File: src/rtl/sat_counter.sv
// Saturating up-counter; a clear wins over a coincident increment.
module sat_counter #(
    parameter int W = 16
) (
    input  logic         clk_i,
    input  logic         rst_ni,
    input  logic         inc_i,
    input  logic         clr_i,
    output logic [W-1:0] count_o
);

    logic [W-1:0] count_reg;
    logic [W-1:0] count_next;

    always_comb begin
        count_next = count_reg;
        if (clr_i) begin
            count_next = '0;
        end else if (inc_i && (count_reg != {W{1'b1}})) begin
            count_next = count_reg + 1'b1;
        end
    end

    always_ff @(posedge clk_i) begin
        if (!rst_ni) begin
            count_reg <= '0;
        end else begin
            count_reg <= count_next;
        end
    end

    assign count_o = count_reg;

endmodule

File: config.mk
export PLATFORM = asap7
export DESIGN_NAME = sat_counter
export DESIGN_NICKNAME = d
export VERILOG_FILES = /design/src/rtl/sat_counter.sv
export SDC_FILE = /design/constraint.sdc
export NUM_CORES = 1
export LEC_CHECK = 0
export BUFFER_PORTS_ARGS = -buffer_cell BUFx2_ASAP7_75t_R
export CORE_ASPECT_RATIO = 1.5
export CORE_MARGIN = 1.2
export CORE_UTILIZATION = 40
export CORNER = TC
export DETAILED_ROUTE_END_ITERATION = 16
export SLEW_MARGIN = 20
export SYNTH_ARGS = -nofsm -noshare
export SYNTH_HDL_FRONTEND = slang
export SYNTH_SLANG_ARGS = --single-unit
File: constraint.sdc
# times in ps, capacitances in fF
create_clock -name clk_i -period 500 [get_ports clk_i]
set_clock_uncertainty 20 [all_clocks]
set_input_delay 100 -clock clk_i [delete_from_list [all_inputs] [get_ports clk_i]]
set_output_delay 100 -clock clk_i [all_outputs]
set_load 2 [all_outputs]
File: asap7_excerpts/config.mk
# From asap7/config.mk (excerpt)
# A value set with ?= is a default, which the design's own settings replace.
export DONT_USE_CELLS          = *x1p*_ASAP7* *xp*_ASAP7*
export DONT_USE_CELLS          += SDF* ICG*
export PLACE_DENSITY ?= 0.60
export MIN_ROUTING_LAYER       ?= M2
export MIN_CLK_ROUTING_LAYER   ?= M4
export MAX_ROUTING_LAYER       ?= M7
File: asap7_excerpts/tech.lef
# From asap7/lef/asap7_tech_1x_201209.lef (excerpt)
LAYER M2
  TYPE ROUTING ;
  DIRECTION HORIZONTAL ;
  WIDTH 0.018 ;
  PITCH 0.045 0.036 ;
END M2
LAYER M3
  TYPE ROUTING ;
  DIRECTION VERTICAL ;
  PITCH 0.036 ;
  WIDTH 0.018 ;
END M3
LAYER M4
  TYPE ROUTING ;
  DIRECTION HORIZONTAL ;
  PITCH 0.048 ;
  WIDTH 0.024 ;
END M4
LAYER M5
  TYPE ROUTING ;
  DIRECTION VERTICAL ;
  PITCH 0.048 ;
  WIDTH 0.024 ;
END M5
LAYER M6
  TYPE ROUTING ;
  DIRECTION HORIZONTAL ;
  PITCH 0.064 ;
  WIDTH 0.032 ;
END M6
LAYER M7
  TYPE ROUTING ;
  DIRECTION VERTICAL ;
  PITCH 0.064 ;
  WIDTH 0.032 ;
  TYPE ROUTING ;
  DIRECTION VERTICAL ;
END M7
# From asap7/lef/asap7sc7p5t_28_R_1x_220121a.lef (excerpt)
SITE asap7sc7p5t
  CLASS CORE ;
  SIZE 0.054 BY 0.270 ;
END asap7sc7p5t
File: asap7_excerpts/setRC.tcl
# From asap7/setRC.tcl (excerpt)
# Resistance in kohm and capacitance in fF, per um of wire. Final timing uses extracted values instead.
set_layer_rc -layer M2 -resistance 4.62311E-02 -capacitance 1.84542E-01
set_layer_rc -layer M3 -resistance 3.63251E-02 -capacitance 1.53955E-01
set_layer_rc -layer M4 -resistance 2.03083E-02 -capacitance 1.89434E-01
set_layer_rc -layer M5 -resistance 1.93005E-02 -capacitance 1.71593E-01
set_layer_rc -layer M6 -resistance 1.18619E-02 -capacitance 1.76146E-01
set_layer_rc -layer M7 -resistance 1.25311E-02 -capacitance 1.47030E-01
set_wire_rc -signal -resistance 3.23151E-02 -capacitance 1.73323E-01
set_wire_rc -clock -resistance 5.13971E-02 -capacitance 1.44549E-01
File: asap7_excerpts/cells.lib
/* An excerpt, not the whole library; the values are those that the flow read. Cells: for some kinds
   of gate, the type with the most total area after synthesis. Some cells of the worst setup path
   after synthesis are included. Delay tables are given for some arcs of that path, cut to the rows
   and columns near its slews and loads. Further tables are examples, with their first few index
   points only. Units and nominal conditions, the same in each file, are given once. Other cells,
   attributes and tables are omitted. */
/* asap7/lib/NLDM/asap7sc7p5t_INVBUF_RVT_TT_nldm_220122.lib.gz */
library (asap7sc7p5t_INVBUF_RVT_TT_nldm_211120) {
  delay_model : table_lookup;
  capacitive_load_unit (1,ff);
  leakage_power_unit : "1pW";
  time_unit : "1ps";
  voltage_unit : "1V";
  input_threshold_pct_fall : 50;
  input_threshold_pct_rise : 50;
  nom_temperature : 25;
  nom_voltage : 0.7;
  output_threshold_pct_fall : 50;
  output_threshold_pct_rise : 50;
  slew_lower_threshold_pct_fall : 10;
  slew_lower_threshold_pct_rise : 10;
  slew_upper_threshold_pct_fall : 90;
  slew_upper_threshold_pct_rise : 90;
  operating_conditions (PVT_0P7V_25C) {
    process : 1;
    temperature : 25;
    voltage : 0.7;
  }
  lu_table_template (delay_template_7x7_x1) {
    variable_1 : input_net_transition;
    variable_2 : total_output_net_capacitance;
  }
  power_lut_template (power_template_7x7_x1) {
    variable_1 : input_transition_time;
    variable_2 : total_output_net_capacitance;
  }
  cell (BUFx6f_ASAP7_75t_R) {
    area : 0.1458;
    pin (Y) {
      direction : output;
      function : "A";
      timing () {
        related_pin : "A";
        timing_sense : positive_unate;
        timing_type : combinational;
        cell_fall (delay_template_7x7_x1) {
          index_1 ("20, 40, 80");
          index_2 ("2.88, 5.76, 11.52, 23.04");
          values ( \
            "21.2604, 23.4789, 27.2467, 33.9522", \
            "27.2737, 29.6023, 33.501, 40.2615", \
            "35.5785, 38.1133, 42.1747, 49.1103" \
          );
        }
      }
    }
    pin (A) {
      direction : input;
      capacitance : 1.20287;
      rise_capacitance : 1.20169;
      fall_capacitance : 1.20287;
    }
  }
  cell (INVx1_ASAP7_75t_R) {
    area : 0.04374;
    leakage_power () {
      value : 51.1588;
    }
    pin (Y) {
      direction : output;
      function : "!A";
      internal_power () {
        related_pin : "A";
        rise_power (power_template_7x7_x1) {
          index_1 ("5, 10");
          index_2 ("0.72, 1.44, 2.88");
          values ( \
            "0.121576, 0.124757, 0.126906", \
            "0.116237, 0.119238, 0.120157" \
          );
        }
      }
    }
    pin (A) {
      direction : input;
      capacitance : 0.619928;
      rise_capacitance : 0.619928;
      fall_capacitance : 0.619647;
    }
  }
}
/* asap7/lib/NLDM/asap7sc7p5t_OA_RVT_TT_nldm_211120.lib.gz */
library (asap7sc7p5t_OA_RVT_TT_nldm_211120) {
  cell (OA211x2_ASAP7_75t_R) {
    area : 0.11664;
    leakage_power () {
      value : 158.446;
    }
    pin (Y) {
      direction : output;
      function : "(A1 * B * C) + (A2 * B * C)";
    }
    pin (A1) {
      direction : input;
      capacitance : 0.488092;
      rise_capacitance : 0.483123;
      fall_capacitance : 0.488092;
    }
    pin (A2) {
      direction : input;
      capacitance : 0.516908;
      rise_capacitance : 0.516651;
      fall_capacitance : 0.516908;
    }
    pin (B) {
      direction : input;
      capacitance : 0.393812;
      rise_capacitance : 0.393812;
      fall_capacitance : 0.387549;
    }
    pin (C) {
      direction : input;
      capacitance : 0.404454;
      rise_capacitance : 0.404454;
      fall_capacitance : 0.395856;
    }
  }
}
/* asap7/lib/NLDM/asap7sc7p5t_SEQ_RVT_TT_nldm_220123.lib */
library (asap7sc7p5t_SEQ_RVT_TT_nldm_220123) {
  lu_table_template (delay_template_7x7) {
    variable_1 : input_net_transition;
    variable_2 : total_output_net_capacitance;
  }
  power_lut_template (passive_power_template_7x1) {
    variable_1 : input_transition_time;
  }
  cell (DFFHQNx1_ASAP7_75t_R) {
    area : 0.2916;
    leakage_power () {
      value : 229.737;
    }
    pin (QN) {
      direction : output;
      function : "IQN";
      timing () {
        related_pin : "CLK";
        timing_sense : non_unate;
        timing_type : rising_edge;
        cell_fall (delay_template_7x7) {
          index_1 ("5, 10");
          index_2 ("0.72, 1.44");
          values ( \
            "45.3965, 50.6291", \
            "47.1353, 52.3665" \
          );
        }
      }
    }
    pin (CLK) {
      direction : input;
      capacitance : 0.474736;
      rise_capacitance : 0.474467;
      fall_capacitance : 0.474736;
      internal_power () {
        when : "(!D * !QN)";
        fall_power (passive_power_template_7x1) {
          index_1 ("5, 10, 20");
          values ( \
            "0.573837, 0.570405, 0.564506" \
          );
        }
      }
    }
    pin (D) {
      direction : input;
      capacitance : 0.558822;
      rise_capacitance : 0.558822;
      fall_capacitance : 0.555706;
    }
    ff (IQN,IQNN) {
      clocked_on : "CLK";
      next_state : "!D";
    }
  }
}
/* asap7/lib/NLDM/asap7sc7p5t_SIMPLE_RVT_TT_nldm_211120.lib.gz */
library (asap7sc7p5t_SIMPLE_RVT_TT_nldm_211120) {
  lu_table_template (delay_template_7x7_x1) {
    variable_1 : input_net_transition;
    variable_2 : total_output_net_capacitance;
  }
  cell (AND3x2_ASAP7_75t_R) {
    area : 0.10206;
    pin (Y) {
      direction : output;
      function : "(A * B * C)";
      timing () {
        related_pin : "B";
        timing_sense : positive_unate;
        timing_type : combinational;
        cell_rise (delay_template_7x7_x1) {
          index_1 ("10, 20, 40");
          index_2 ("1.44, 2.88");
          values ( \
            "29.0595, 33.2905", \
            "31.3807, 35.5937", \
            "35.785, 40.0174" \
          );
        }
      }
    }
    pin (A) {
      direction : input;
      capacitance : 0.590458;
      rise_capacitance : 0.589166;
      fall_capacitance : 0.590458;
    }
    pin (B) {
      direction : input;
      capacitance : 0.550805;
      rise_capacitance : 0.550805;
      fall_capacitance : 0.539369;
    }
    pin (C) {
      direction : input;
      capacitance : 0.584114;
      rise_capacitance : 0.584114;
      fall_capacitance : 0.571866;
    }
  }
  cell (NOR2x1_ASAP7_75t_R) {
    area : 0.08748;
    leakage_power () {
      value : 82.0628;
    }
    pin (Y) {
      direction : output;
      function : "(!A * !B)";
    }
    pin (A) {
      direction : input;
      capacitance : 1.00136;
      rise_capacitance : 0.963743;
      fall_capacitance : 1.00136;
    }
    pin (B) {
      direction : input;
      capacitance : 1.01718;
      rise_capacitance : 1.01718;
      fall_capacitance : 1.01471;
    }
  }
  cell (OR4x1_ASAP7_75t_R) {
    area : 0.10206;
    pin (Y) {
      direction : output;
      function : "(A) + (B) + (C) + (D)";
      timing () {
        related_pin : "C";
        timing_sense : positive_unate;
        timing_type : combinational;
        cell_fall (delay_template_7x7_x1) {
          index_1 ("10, 20, 40");
          index_2 ("2.88, 5.76");
          values ( \
            "47.6996, 58.7343", \
            "49.7185, 60.7637", \
            "53.553, 64.5761" \
          );
        }
      }
    }
    pin (A) {
      direction : input;
      capacitance : 0.596175;
      rise_capacitance : 0.596175;
      fall_capacitance : 0.592498;
    }
    pin (B) {
      direction : input;
      capacitance : 0.551855;
      rise_capacitance : 0.541074;
      fall_capacitance : 0.551855;
    }
    pin (C) {
      direction : input;
      capacitance : 0.547777;
      rise_capacitance : 0.537029;
      fall_capacitance : 0.547777;
    }
    pin (D) {
      direction : input;
      capacitance : 0.567232;
      rise_capacitance : 0.554792;
      fall_capacitance : 0.567232;
    }
  }
}
== Cells and area after synthesis, for the excerpt's cell types ==
Cells by type
  DFFHQNx1: count 16, area of all instances 4.666 µm²
  INVx1: count 19, area of all instances 0.831 µm²
  OA211x2: count 7, area of all instances 0.816 µm²
  NOR2x1: count 7, area of all instances 0.612 µm²
  OR4x1: count 6, area of all instances 0.612 µm²
  BUFx6f: count 2, area of all instances 0.292 µm²
  AND3x2: count 1, area of all instances 0.102 µm²
  types not in the excerpt (18): count 43, area of all instances 4.957 µm²
  all cells: count 101, area of all instances 12.889 µm²

== Slew, load and delay along the worst setup path after synthesis ==
No wires, ideal clock.
Launch
  path kind: register -> register
  clock arrival at the launching flip-flop: 0.0 ps
Arcs
  DFFHQNx1: timing arc CLK -> QN, transitions rise -> fall, slew at the input 0.0 ps, fanout 1, output load 1.20 fF, cell delay 47.2 ps, arrival at the output 47.2 ps
  BUFx6f: timing arc A -> Y, transitions fall -> fall, slew at the input 22.9 ps, fanout 6, output load 4.88 fF, cell delay 23.7 ps, arrival at the output 70.8 ps
  OR4x1: timing arc A -> Y, transitions fall -> fall, slew at the input 10.5 ps, fanout 5, output load 3.65 fF, cell delay 46.3 ps, arrival at the output 117.1 ps
  OR4x1: timing arc C -> Y, transitions fall -> fall, slew at the input 33.7 ps, fanout 5, output load 3.12 fF, cell delay 53.3 ps, arrival at the output 170.4 ps
  BUFx6f: timing arc A -> Y, transitions fall -> fall, slew at the input 30.4 ps, fanout 10, output load 8.36 fF, cell delay 28.4 ps, arrival at the output 198.8 ps
  NAND3x1: timing arc B -> Y, transitions fall -> rise, slew at the input 14.7 ps, fanout 2, output load 1.11 fF, cell delay 17.3 ps, arrival at the output 216.1 ps
  AND3x2: timing arc B -> Y, transitions rise -> rise, slew at the input 25.0 ps, fanout 1, output load 0.56 fF, cell delay 29.9 ps, arrival at the output 246.0 ps
At the end point
  data arrival time: 246.0 ps
  required time: 459.9 ps
  path slack: 213.9 ps

==> metrics <==
outcome finished, final reports clean; vias in the first global route 954; total of max-cap violations 0; Leak Pwr 12.8 nW; crit path max fanout 14; Synth Net Count 105; post-CTS sizing 0; most frequent cells in the layout BUFx2 (22), INVx1 (19), DFFHQNx1 (16); total global-route track usage 4.85%; Clock Sinks 16; dpl hpwl 204 µm; relative slew slack 64.2%; final worst slack 173 ps; Starting Density 41.6%; setup violators final 0; CTS root buf BUFx2; WL M3 134 µm; routed len/inst 1.50 µm; Setup Fix Bufs, Post-CTS 0; reg2reg setup slack 173 ps; max reg flops 16; critical path data arrival time 340 ps; min Tclk post-route 327 ps; Nets 126; Crit Path Class reg2reg; final design utilization 50.7%; Critical Path Start Type flip-flop; Yosys warnings 1; TritonCTS clock tree built; most common cell after layout, fill and taps aside BUFx2; post-synth cell types 25; Setup WS pre-CTS 176 ps; Num CTS Buffers 3; Detail Route M4 WL 15 µm; drt total wl 256 µm; nature of the critical path endpoint flip-flop; Max Clk Rate 3060 MHz; Final period util 65.4%; CTS Hold Bufs 0; WL M2 97 µm; depth of the worst hold-timing path 1; register area share after synthesis 36.2%; Clock transition at path regs 30 ps; register bit count reported by yosys 16; largest net degree at the start of global routing 15; Max Slew Vio Count 0; r2r startpoint count_o[8]$_SDFFE_PP0P_; Core ar. 31.0 µm²; worst skew pair latency 44 ps; initial DRC count 29; R2R depth 4; share of cells above drive strength 1 32.2%; Final ANT Viol Nets 0; clk buf depth 2; row cnt 25; PortBufs 19; Placer Congestion 0.454; Top Ports 20; peak supply drop 1.42 mV; r2r endpoint count_o[5]$_SDFFE_PP0P_; pwr/cell area 4000 mW/mm²; DRC errors left 0; grt total ovfl 0; cell count after synthesis 101; first-pass GRT wire length 401 µm; die outline height 9.35 µm; Setup TNS 0 ps; # diodes 0; RSZ-0062 raised after global routing no; actual slew at the worst max-slew pin 115 ps; full die area 65.8 µm²; Post-Syn Area 12.9 µm²; Hold WC Path Type reg2reg; drt via density 5.77; Worst EP required 513 ps; Pre-antenna DRT Iters 2; final hold vios 0; die width 7.03 µm; routed via count 987; H-tree Lvls 1; hold path startpoint count_o[2]$_SDFFE_PP0P_; Layout area overhead 21.8%; Avg Inst Size Synth 0.128 µm²; hold path endpoint count_o[2]$_SDFFE_PP0P_; Tot Pwr 0.0000628 W; Hold Slack 43.1 ps
-- cells in the mapped netlist --
cell type  instances  area (µm²)
AND2x2             3       0.262
NOR3x1             1       0.160
OR3x1              2       0.175
OA21x2             1       0.102
OAI21x1            1       0.117
NAND2x1            5       0.437
OR4x1              6       0.612
BUFx6f             2       0.292
AND3x1             3       0.262
NAND3x1            3       0.481
AO21x2             1       0.102
AND4x1             5       0.510
NOR2x1             7       0.612
AO21x1             3       0.262
AND3x2             1       0.102
DFFHQNx1          16        4.67
OA211x2            7       0.816
AOI221x1           1       0.204
AOI211x1           3       0.525
OR5x1              2       0.233
OR2x2              2       0.175
BUFx2              1      0.0729
INVx1             19       0.831
AND5x1             5       0.583
AND5x2             1       0.292
-- final cells by class --
type / count / area [µm²]
timing repair buffer: 19 / 1.39
tap: 50 / 1.46
multi-input combinational: 63 / 7.03
clock buffer: 4 / 0.335
fill: 178 / 15.3
sequential: 16 / 4.67
inverter: 19 / 0.831
-- per-layer routing --
metal | GRT usage [%] | part of all wire [%]
M2 | 8.77 | 38
M3 | 10.6 | 52
M4 | 1.96 | 5.9
M5 | 2.21 | 3.1
M6 | 0 | 0
M7 | 0 | 0
-- where the power goes --
part / total [W] / internal [W] / switching [W] / leakage, nW
logic: 0.00000258 / 0.000000895 / 0.00000167 / 8.94
registers: 0.0000379 / 0.0000378 / 0.000000159 / 3.50
clock network: 0.0000223 / 0.00000984 / 0.0000124 / 0.341
total: 0.0000628 / 0.0000485 / 0.0000143 / 12.8
-- worst max-delay path by stage --
stage	start	end	slack, ps	cells past startpoint
2_1_floorplan	count_o[8]$_SDFFE_PP0P_	count_o[5]$_SDFFE_PP0P_	214	6
3_3_place_gp	count_o[8]$_SDFFE_PP0P_	count_o[5]$_SDFFE_PP0P_	182	4
3_5_place_dp	count_o[8]$_SDFFE_PP0P_	count_o[5]$_SDFFE_PP0P_	176	4
4_1_cts	count_o[8]$_SDFFE_PP0P_	count_o[5]$_SDFFE_PP0P_	174	4
5_1_grt	count_o[8]$_SDFFE_PP0P_	count_o[5]$_SDFFE_PP0P_	165	4
6_report	count_o[8]$_SDFFE_PP0P_	count_o[5]$_SDFFE_PP0P_	173	4
-- cells by family (layout without fill, tap and decap cells) --
family / count (synthesis) / after routing / synth area share (%)
buf+inv: 22 / 42 / 9.28
compound gates: 17 / 17 / 16.5
simple gates: 46 / 46 / 38.0
flops: 16 / 16 / 36.2
-- critical path, cell delays in order, from the launching register on --
cell and delay, ps:
DFFHQNx1 77, OR4x1 59, OR4x1 85, NAND3x1 39, AND3x2 33
-- metrics by stage --
stage / std cells / instance area (µm²)
floorplan: 101 / 12.9
global placement: 167 / 15.4
detailed placement: 167 / 15.4
CTS: 171 / 15.7
global route: 171 / 15.7
finish: 171 / 15.7
(Power assumes the default switching activity.)
